==> src/rtl/cond_unit.sv <==
// Condition/predication unit: holds the NZCV flag register and evaluates instruction conditions.
// It runs IT-style blocks and gates the decoder's write/branch requests. Optional counters: COND_PERF_EN.
module cond_unit #(
  parameter int unsigned FLAG_W = 4,
  parameter int unsigned IT_MAX = 4,
  parameter int unsigned CNT_W  = 16
) (
  input  logic              clk,
  input  logic              rst_n,
  input  logic              instr_valid,
  input  logic              stall,
  input  logic              flush,
  input  logic [3:0]        cond,
  input  logic [FLAG_W-1:0] alu_flags,
  input  logic [1:0]        flag_write,
  input  logic              reg_write_req,
  input  logic              mem_write_req,
  input  logic              pc_src_req,
  input  logic              it_start,
  input  logic [3:0]        it_cond,
  input  logic [2:0]        it_len,
  input  logic [3:0]        it_mask,
  output logic              cond_ex,
  output logic              reg_write,
  output logic              mem_write,
  output logic              pc_src,
  output logic [FLAG_W-1:0] flags_q,
  output logic              it_active,
  output logic              it_err
`ifdef COND_PERF_EN
  ,
  output logic [CNT_W-1:0]  exec_cnt,
  output logic [CNT_W-1:0]  squash_cnt
`endif
);

  localparam int unsigned SLOT_W = 2;
  localparam int unsigned LEN_W  = 3;

  typedef enum logic {
    IDLE   = 1'b0,
    ACTIVE = 1'b1
  } state_e;

  state_e              state_q, state_d;
  logic [SLOT_W-1:0]   slot_q, slot_d;
  logic [LEN_W-1:0]    len_q, len_d;
  logic [3:0]          it_cond_q, it_cond_d;
  logic [3:0]          it_mask_q, it_mask_d;
  logic [FLAG_W-1:0]   flags_d;
  logic                it_err_q, it_err_d;

  logic                issue;
  logic                len_ok;
  logic                last_slot;
  logic [3:0]          eff_cond;
  logic                go;

  // Condition table evaluated against the architectural flags {N,Z,C,V}
  function automatic logic cond_eval(input logic [3:0] c, input logic [FLAG_W-1:0] f);
    logic n, z, cy, v, r;
    n  = f[3];
    z  = f[2];
    cy = f[1];
    v  = f[0];
    case (c)
      4'h0:    r = z;
      4'h1:    r = ~z;
      4'h2:    r = cy;
      4'h3:    r = ~cy;
      4'h4:    r = n;
      4'h5:    r = ~n;
      4'h6:    r = v;
      4'h7:    r = ~v;
      4'h8:    r = cy & ~z;
      4'h9:    r = ~cy | z;
      4'hA:    r = (n == v);
      4'hB:    r = (n != v);
      4'hC:    r = ~z & (n == v);
      4'hD:    r = z | (n != v);
      4'hE:    r = 1'b1;
      default: r = 1'b0;
    endcase
    return r;
  endfunction

  assign issue     = instr_valid & ~stall;
  assign len_ok    = (it_len != 3'd0) && (it_len <= LEN_W'(IT_MAX));
  assign last_slot = ({1'b0, slot_q} == (len_q - 3'd1));

  // State register and datapath registers
  always_ff @(posedge clk or negedge rst_n) begin
    if (!rst_n) begin
      state_q   <= IDLE;
      slot_q    <= '0;
      len_q     <= '0;
      it_cond_q <= '0;
      it_mask_q <= '0;
      flags_q   <= '0;
      it_err_q  <= 1'b0;
    end else begin
      state_q   <= state_d;
      slot_q    <= slot_d;
      len_q     <= len_d;
      it_cond_q <= it_cond_d;
      it_mask_q <= it_mask_d;
      flags_q   <= flags_d;
      it_err_q  <= it_err_d;
    end
  end

  // Next-state: IT block sequencing, flag updates, illegal-IT detection
  always_comb begin
    state_d   = state_q;
    slot_d    = slot_q;
    len_d     = len_q;
    it_cond_d = it_cond_q;
    it_mask_d = it_mask_q;
    flags_d   = flags_q;
    it_err_d  = 1'b0;

    case (state_q)
      IDLE: begin
        if (issue && it_start && !flush) begin
          if (len_ok) begin
            state_d   = ACTIVE;
            slot_d    = '0;
            len_d     = it_len;
            it_cond_d = it_cond;
            it_mask_d = it_mask;
          end else begin
            it_err_d = 1'b1;
          end
        end
      end
      ACTIVE: begin
        // A flush aborts the block even while the pipeline is held
        if (flush) begin
          state_d = IDLE;
          slot_d  = '0;
        end else if (issue) begin
          it_err_d = it_start;
          if (pc_src || last_slot) begin
            state_d = IDLE;
            slot_d  = '0;
          end else begin
            slot_d = slot_q + SLOT_W'(1);
          end
        end
      end
      default: state_d = IDLE;
    endcase

    if (go) begin
      if (flag_write[1]) flags_d[3:2] = alu_flags[3:2];
      if (flag_write[0]) flags_d[1:0] = alu_flags[1:0];
    end
  end

  // Outputs: effective condition and zero-latency request gating
  always_comb begin
    eff_cond  = cond;
    cond_ex   = 1'b0;
    go        = 1'b0;
    reg_write = 1'b0;
    mem_write = 1'b0;
    pc_src    = 1'b0;
    it_active = 1'b0;

    if (state_q == ACTIVE) begin
      it_active = 1'b1;
      eff_cond  = it_mask_q[slot_q] ? it_cond_q : (it_cond_q ^ 4'b0001);
    end
    cond_ex   = cond_eval(eff_cond, flags_q);
    go        = instr_valid & ~stall & ~flush & cond_ex & ~it_start;
    reg_write = reg_write_req & go;
    mem_write = mem_write_req & go;
    pc_src    = pc_src_req & go;
  end

  assign it_err = it_err_q;

`ifdef COND_PERF_EN
  // Saturating executed/squashed instruction counters
  always_ff @(posedge clk or negedge rst_n) begin
    if (!rst_n) begin
      exec_cnt   <= '0;
      squash_cnt <= '0;
    end else if (issue && !it_start) begin
      if (cond_ex) begin
        if (exec_cnt != '1) exec_cnt <= exec_cnt + CNT_W'(1);
      end else begin
        if (squash_cnt != '1) squash_cnt <= squash_cnt + CNT_W'(1);
      end
    end
  end
`endif

endmodule
==> config.mk <==
export PLATFORM = asap7
export DESIGN_NAME = cond_unit
export DESIGN_NICKNAME = d
export VERILOG_FILES = /design/src/rtl/cond_unit.sv
export SDC_FILE = /design/constraint.sdc
export NUM_CORES = 1
export LEC_CHECK = 0
export BUFFER_PORTS_ARGS = -buffer_cell BUFx3_ASAP7_75t_R
export CORE_AREA = 1 1 6.6 8.2
export CORNER = BC
export CTS_BUF_LIST = BUFx8_ASAP7_75t_R
export CTS_CLUSTER_SIZE = 12
export DETAILED_ROUTE_END_ITERATION = 7
export DIE_AREA = 0 0 7.6 9.2
export PLACE_DENSITY = 0.83
export SETUP_SLACK_MARGIN = 40.0
export SYNTH_ARGS = -nofsm -noshare
export SYNTH_HDL_FRONTEND = slang
export SYNTH_SLANG_ARGS = --single-unit
==> constraint.sdc <==
# times in ps, capacitances in fF
create_clock -name clk -period 297 [get_ports clk]
set_input_delay 44.55 -clock clk [delete_from_list [all_inputs] [get_ports clk]]
set_output_delay 44.55 -clock clk [all_outputs]
set_load 0.5 [all_outputs]
Word-level counts from Yosys, hierarchy flattened
Cells that the tools add are included.
{"block": "classes", "addsub": 2, "order_cmp": 2, "n_eq_ne": 20, "mux": 23, "n_bitwise": 20, "reduce_logical": 11}
{"cell": "== test 4 bit, second input constant", "n": 7}
{"cell": "== test 4 x 3 -> 1 bit, second input constant", "n": 4}
{"cell": "case mux 1 bit (15 select lines)", "n": 1}
{"cell": "two-way mux 1 bit", "n": 12}
{"cell": "two-way mux 2 bit", "n": 5}
{"cell": "bitwise AND 1 bit", "n": 9}
{"cell": "inverter 1 bit", "n": 9}
{"cell": "== test 4 x 2 -> 1 bit, second input constant", "n": 2}
{"cell": "AND reduction 3 bit", "n": 2}
{"cell": "== test 4 x 1 -> 1 bit, second input constant", "n": 1}
{"cell": "zero test 4 bit", "n": 1}
{"cell": "two-way mux 4 bit", "n": 1}
{"cell": "inequality test 2 bit, second input constant", "n": 2}
{"cell": "case mux 1 bit (2 select lines)", "n": 2}
{"cell": "case mux 2 bit (2 select lines)", "n": 1}
{"cell": "AND reduction 2 bit", "n": 2}
{"cell": "== test 2 x 3 -> 1 bit", "n": 1}
{"cell": "less-or-equal comparator 3 bit, second input constant", "n": 1}
{"cell": "logical AND 1 bit", "n": 3}
{"cell": "< comparator 2 x 3 -> 1 bit, second input constant", "n": 1}
{"cell": "inequality test 3 x 2 -> 1 bit, second input constant", "n": 1}
{"cell": "nonzero test 3 bit", "n": 1}
{"cell": "subtractor 3 x 1 -> 3 bit, second input constant", "n": 1}
{"cell": "adder 2 x 1 -> 2 bit, second input constant", "n": 1}
{"cell": "6 further kinds", "n": 7}
{"block": "word_totals", "register_bits": 19, "inputBits": 30, "output_inout_bits": 10, "elab_cells": 86}

Longest topological paths before layout
Gate-level depths: netlist of the first run.
{"block": "logic_depth", "ltp_word": 14, "mapped_depth": 10, "mapped_depth_nobuf": 9}

Worst setup path after synthesis of the first run
OpenSTA, ideal clock, no wires.
{"block": "synth_path", "path_kind": "register to output", "startpoint": "register state_q", "endpoint": "output pc_src", "arrival_time_ps": 213.9, "t_required_ps": 252.4, "path_slack_ps": 38.5, "path_stages_with_launch": 10, "path_buffers": 1, "cell_sequence": "DFFASRHQNx1 > BUFx12f > NAND2x1 > NAND2x1 > OR5x1 > OA211x2 > AND2x4 > OA221x2 > NAND2x2 > INVx4"}
{"block": "synth_between", "elab_chain_cells": 6, "elab_cells_between_ends": 20, "classes_between": "eq/ne: 14; mux: 2; bitwise: 3; reduce/logical: 1"}
{"element": "from (decl)", "line": "45", "text": "state_e state_q, state_d;"}
{"element": "from (signal assigned)", "line": "102", "text": "state_q <= state_d;"}
{"element": "two-way mux 4 bit (*)", "line": "170", "text": "if (state_q == ACTIVE) begin"}
{"element": "== test 4 bit (tied with other cells)", "line": "66", "text": "case (c)"}
{"element": "case mux 1 bit (15 select lines) (*)", "line": "66"}
{"element": "bitwise AND 1 bit (*) (2 in a row)", "line": "175", "text": "go = instr_valid & ~stall & ~flush & cond_ex & ~it_start;"}
{"element": "bitwise AND 1 bit (*)", "line": "178", "text": "pc_src = pc_src_req & go;"}
{"element": "to (decl)", "line": "26", "text": "output logic pc_src,"}
Every way passes the cells marked *; elsewhere a longest branch is shown, timed or not.

Worst setup path in the final report of the first run
Same ends and word-level chain as after synthesis.

==> run metrics, run 1 <==
outcome=finished, violations left; failing checks=negative setup slack; overall die area=69.9 um2; Vias/cell=5.92; DR vias=1,610; final layout net count=251; Die Wd=7.60 um; type of the worst min-delay path=in -> async; number of max-slew violations in the final report=0; slowest cell on the critical path=DFFASRHQNx1; detailed-routed wire length on M3=201 um; Ant. Diodes=0; post-route minimum period=303 ps; fraction of the core area covered by cells at the end of the flow=69.8%; number of remaining DRC errors=0; starting density of the core=52.3%; most instantiated flip-flop cell in the synthesis netlist=DFFASRHQNx1; y dimension of the die=9.20 um; Area growth, synth to finish=33.6%; Total Neg Setup Slack=-14.5 ps; Row Count=26; cts bufs inserted=3; Synth async-reset ratio=100%; later-pin clock latency in the skew report=34 ps; Yosys cell types=37; Routed WL per cell=1.44 um; most frequent standard cell in the layout excluding fill and tap cells=BUFx3; clock sinks=19; worst ir drop on vdd=11.1 mV; global-route wire length before repair=677 um; Setup crit start kind=register; mean cell area of the mapped netlist=0.132 um2; sequential element share of the synthesized area=35.3%; Clock H-tree levels=1; Fin Clk Skew=2.00 ps; Synth warnings=1; largest driver fanout on the critical path=8; final wirelength=391 um; power density normalized to cell area=21,200 nW/um2; Lkg Pwr=0.0158 uW; core region area=39.0 um2; count of final setup violators=3; share of post-route cells with drive strength above 1=41.8%; post-route clock period utilization=102%; Routed M4 length=36 um; IO buf count=39; count of endpoints failing hold in the final timing report=0; leftover overflow at the end of global routing=0; reported max-cap violation count=0; flops & latches, synth=19; worst path arrival time=258 ps; CP Cell Sequence=BUFx6f > OR2x6 > AND3x1 > OR4x1 > OA211x2 > AND2x4 > OA221x2 > NAND2x2 > INVx4 > BUFx3; Reg clk slew, reported paths=11 ps; remaining max-slew budget at the tightest pin=82.7%; worst setup path class=reg -> out; final antenna-violating net count=0; Setup crit end kind=output pin; highest cell delay on the worst timing path=42 ps; weighted congestion at the end of routability-driven global placement=0.503; # fillers=218; number of detailed-route iterations in the first pass=2; clock tree from TritonCTS=done; maximum clock frequency=3.30 GHz; cell area after technology mapping=20.4 um2; worst setup margin=-5.61 ps; pin slew with the least headroom to its limit=55.3 ps; leading cell types in the layout, fill and taps excluded=46 x BUFx3, 20 x INVx1, 19 x AO21x1, 19 x DFFASRHQNx1, 19 x TIEHIx1; count of routing violations after the opening detailed-route iteration=14; number of instances in the synthesized netlist=155; M2 routed wirelength after detailed routing=122 um; vias in the first global route=1,592; pin count of the biggest net entering global routing=24; Required @ worst endpoint=252 ps; Final HPWL DP=323 um; ports placed on the boundary=40; maximum root-to-sink buffer count=2; RSZ-0062 raised after global routing=yes; GRT Util Overall=7.26%; Clock Root Buffer=BUFx8
## critical path, delay by kind of cell (launching register included)
kind	cells	cell delay [ps]
AOI/OAI and AO/OA	2	56
and+or+nand+nor	5	87
buffers and inverters	3	37
DFF	1	42
## timing repair
action / CTS / global route
hold buffers: 0 / 0
setup buffers: 4 / 1
resized for setup: 4 / 0
setup endpoints to repair: 4 / 6
pin swaps: 10 / 2
## registers in the layout (all words and copies together) (netlist names)
register / count
slot_q: 2
it_mask_q: 4
it_err: 1
it_cond_q: 4
flags_q: 4
len_q: 3
state_q: 1
## report_power, final
group / switching, uW / internal, uW / total (uW)
Clock: 32.9 / 46.9 / 79.8
Combinational: 132 / 181 / 312
Sequential: 45.3 / 141 / 186
Total: 210 / 368 / 578
## synth_stat cells (all sizes together) (2+ instances only)
| library cell | count | area, um2 |
|---|---|---|
| AND2 | 10 | 0.933 |
| INV | 22 | 1.08 |
| NOR2 | 16 | 1.40 |
| XNOR2 | 3 | 0.496 |
| NAND2 | 14 | 1.40 |
| OA21 | 3 | 0.306 |
| AND3 | 5 | 0.437 |
| OAI22 | 2 | 0.292 |
| DFFASRHQN | 19 | 7.20 |
| BUF | 4 | 0.554 |
| OAI21 | 2 | 0.233 |
| AND4 | 2 | 0.204 |
| AO21 | 19 | 1.66 |
| OR4 | 2 | 0.204 |
| OR2 | 4 | 0.350 |
| OA211 | 9 | 1.05 |
| OR3 | 6 | 0.525 |
| AO221 | 2 | 0.306 |
## logic make-up after synthesis
logic type	count (synthesis)	share of synthesized area [%]
AO/OA/AOI/OAI	43	24.6
XOR/XNOR	4	3.21
buffers and inverters	26	8.00
flip-flops	19	35.3
other	1	0.214
AND/OR/NAND/NOR	62	28.6
## stage by stage
step	total power [uW]	instance area, um2	hold slack (ps)	setup slack [ps]	std cells
after floorplan	424	21.2	27.6	39.6	173
after global placement	475	26.0	46.7	23.7	263
after detailed placement	480	26.0	47.2	21.6	263
after CTS	578	27.2	13.0	-6.86	271
after global routing	597	27.3	13.5	-10.5	272
final	578	27.3	12.7	-5.61	272
## per-layer routing
layer	vias to the layer above	track usage [%]	part of all wire, %
M1	639	-	-
M2	842	13.5	31
M3	99	15.3	51
M4	30	2.41	9.2
M5	0	4.08	7.7
M6	0	0	0
M7	-	0	0
## cell type report
| cell class | instances | area (um2) | area share, % |
|---|---|---|---|
| repair buffers | 47 | 4.17 | 15.3 |
| tie cells | 19 | 0.831 | 3.05 |
| clock buffers | 3 | 0.525 | 1.93 |
| clock inverters | 1 | 0.0583 | 0.214 |
| well taps | 52 | 1.52 | 5.56 |
| flip-flops and latches | 19 | 7.20 | 26.4 |
| multi-input cells | 109 | 11.9 | 43.6 |
| inverters | 22 | 1.08 | 3.96 |
## path summary, 6_finish.rpt
check | startpoint | endpoint | slack, ps | cells after the start
min reg2reg | it_cond_q[1] | it_cond_q[1] | 54 | 2
min in group clk | it_mask[0] | it_mask_q[0] | 21 | 2
max reg2reg | state_q | slot_q[0] | 47 | 11
min | rst_n | slot_q[0] | 13 | 1
max in group asynchronous | rst_n | flags_q[2] | 275 | 1
max | state_q | pc_src | -6 | 10
(Power assumes the default switching activity.)
==> inputs of run 2 (changes only) <==
--- a/config.mk
+++ b/config.mk
@@ -14,6 +14,7 @@
 export DIE_AREA = 0 0 7.6 9.2
 export PLACE_DENSITY = 0.83
 export SETUP_SLACK_MARGIN = 40.0
+export SKIP_CTS_REPAIR_TIMING = 1
 export SYNTH_ARGS = -nofsm -noshare
 export SYNTH_HDL_FRONTEND = slang
 export SYNTH_SLANG_ARGS = --single-unit
==> run metrics, run 2 (synthesis gave the netlist of run 1 again) <==
Clock H-tree levels=1 (unchanged); flip-flop and latch area=7.20 um2 (unchanged); Reg clk slew, reported paths=11 ps (about the same); Row Count=26 (unchanged); share of post-route cells with drive strength above 1=42.1% (+0.26 points); Fin Clk Skew=1.65 ps (-0.346 ps); final design area excluding fillers=27.2 um2 (-0.27%); number of remaining DRC errors=0 (unchanged); pin count of the biggest net entering global routing=24 (unchanged); outcome=finished, violations left; post-route minimum period=309 ps (+6.20 ps); GRT Util Overall=7.08% (-0.18 points); hold_ws=12.6 ps (-0.108 ps); global-route wire length before repair=660 um (-2.5%); Routed M4 length=35 um (-2.8%); worst path arrival time=264 ps (+6 ps); count of final setup violators=3 (unchanged); worst ir drop on vdd=9.84 mV (-12%); Ant. Diodes=0 (unchanged); final antenna-violating net count=0 (unchanged); final wirelength=393 um (+0.51%); Setup crit start kind=register; DR vias=1,620 (+0.62%); leftover overflow at the end of global routing=0 (unchanged); maximum clock frequency=3.24 GHz (-2.0%); starting density of the core=52.3% (unchanged); reported max-cap violation count=0 (unchanged); largest registers in the final layout=flags_q (4), it_cond_q (4), it_mask_q (4); final layout net count=252 (+0.40%); ports placed on the boundary=40 (unchanged); area of combinational cells with multiple inputs=11.7 um2 (-1.2%); overall die area=69.9 um2 (unchanged); Area growth, synth to finish=33.2%; post-route clock period utilization=104% (+2.1 points); number of detailed-route iterations in the first pass=2 (unchanged); later-pin clock latency in the skew report=34 ps (about the same); clock sinks=19 (unchanged); power density normalized to cell area=21,000 nW/um2 (-1.2%); count of routing violations after the opening detailed-route iteration=21 (+7); weighted congestion at the end of routability-driven global placement=0.503 (unchanged); vias in the first global route=1,574 (-1.1%); leading cell types in the layout, fill and taps excluded=46 x BUFx3, 20 x INVx1, 19 x AO21x1, 19 x DFFASRHQNx1, 19 x TIEHIx1; clock tree from TritonCTS=done; Routed WL per cell=1.44 um (+0.14%); Vias/cell=5.93 (+0.25%); type of the worst min-delay path=in -> async; largest driver fanout on the critical path=6 (-2); Clock Root Buffer=BUFx8; remaining max-slew budget at the tightest pin=82.7% (about the same); worst setup path class=reg -> out; pin slew with the least headroom to its limit=55.3 ps (-0.00757 ps); Die Wd=7.60 um (unchanged); post-place instance area=26.0 um2 (unchanged); worst setup margin=-11.8 ps (-6.20 ps); Setup crit end kind=output pin; IO buf count=39 (unchanged); number of max-slew violations in the final report=0 (unchanged); count of endpoints failing hold in the final timing report=0 (unchanged); y dimension of the die=9.20 um (unchanged); core region area=39.0 um2 (unchanged); Total Neg Setup Slack=-29.5 ps (-15.0 ps); failing checks=negative setup slack; cts bufs inserted=3 (unchanged); # fillers=219 (+0.46%); RSZ-0062 raised after global routing=yes; detailed-routed wire length on M3=204 um (+1.5%); Required @ worst endpoint=252 ps (about the same); Lkg Pwr=0.0156 uW (-1.4%); most frequent standard cell in the layout excluding fill and tap cells=BUFx3; Final HPWL DP=323 um (unchanged); M2 routed wirelength after detailed routing=124 um (+1.6%); maximum root-to-sink buffer count=2 (unchanged)
==> run 2: path summary, 6_finish.rpt <==
path,to,startpoint,depth (start not counted),slack [ps]
setup reg to reg,slot_q[1],state_q,11,41
setup / recovery,pc_src,state_q,10,-12
hold / removal,len_q[0],rst_n,1,13
min in group clk,it_cond_q[3],it_cond[3],2,22
hold reg to reg,it_cond_q[1],it_cond_q[1],2,54
max in group asynchronous,flags_q[0],rst_n,1,274
==> run 2: critical path, stage by stage (launching register included) <==
cell	delay (ps)
DFFASRHQNx1	45
BUFx6f	20
OR2x6	21
NAND2x2	12
AOI221x1	17
OR3x1	26
XNOR2x1	21
OA221x2	34
NAND2x2	14
INVx4	6
BUFx3	12
==> run 2: report_power, final <==
part | leakage [uW] | switching, uW | internal (uW)
logic | 0.0129 | 129 | 175
registers | 0.00219 | 46.1 | 141
clock network | 0.000489 | 32.2 | 46.9
==> run 2: metal layers <==
metal  GRT usage, %  up-vias  part of all wire, %
M4             2.35       30                  8.9
M5             3.79        0                  7.1
M1                -      641                    -
M3             15.0       97                   52
M2             13.3      852                   32
M7                0        -                    0
M6                0        0                    0
==> run 2: metrics by stage <==
stage	setup WS, ps	utilization (%)	total power [uW]	cells
finish	-11.8	69.6	570	273
global route	-17.6	69.6	589	273
CTS	-15.9	68.0	559	267
detailed placement	21.6	66.5	480	263
global placement	23.7	66.5	475	263
floorplan	39.6	-	424	173
==> run 2: layout make-up <==
cell class,instances,share of cell area (%)
Clock buffer,3,1.93
Clock inverter,1,0.214
Inverter,22,3.97
Multi-Input combinational cell,109,43.2
Sequential cell,19,26.5
Tap cell,52,5.58
Tie cell,19,3.06
Timing Repair Buffer,48,15.6
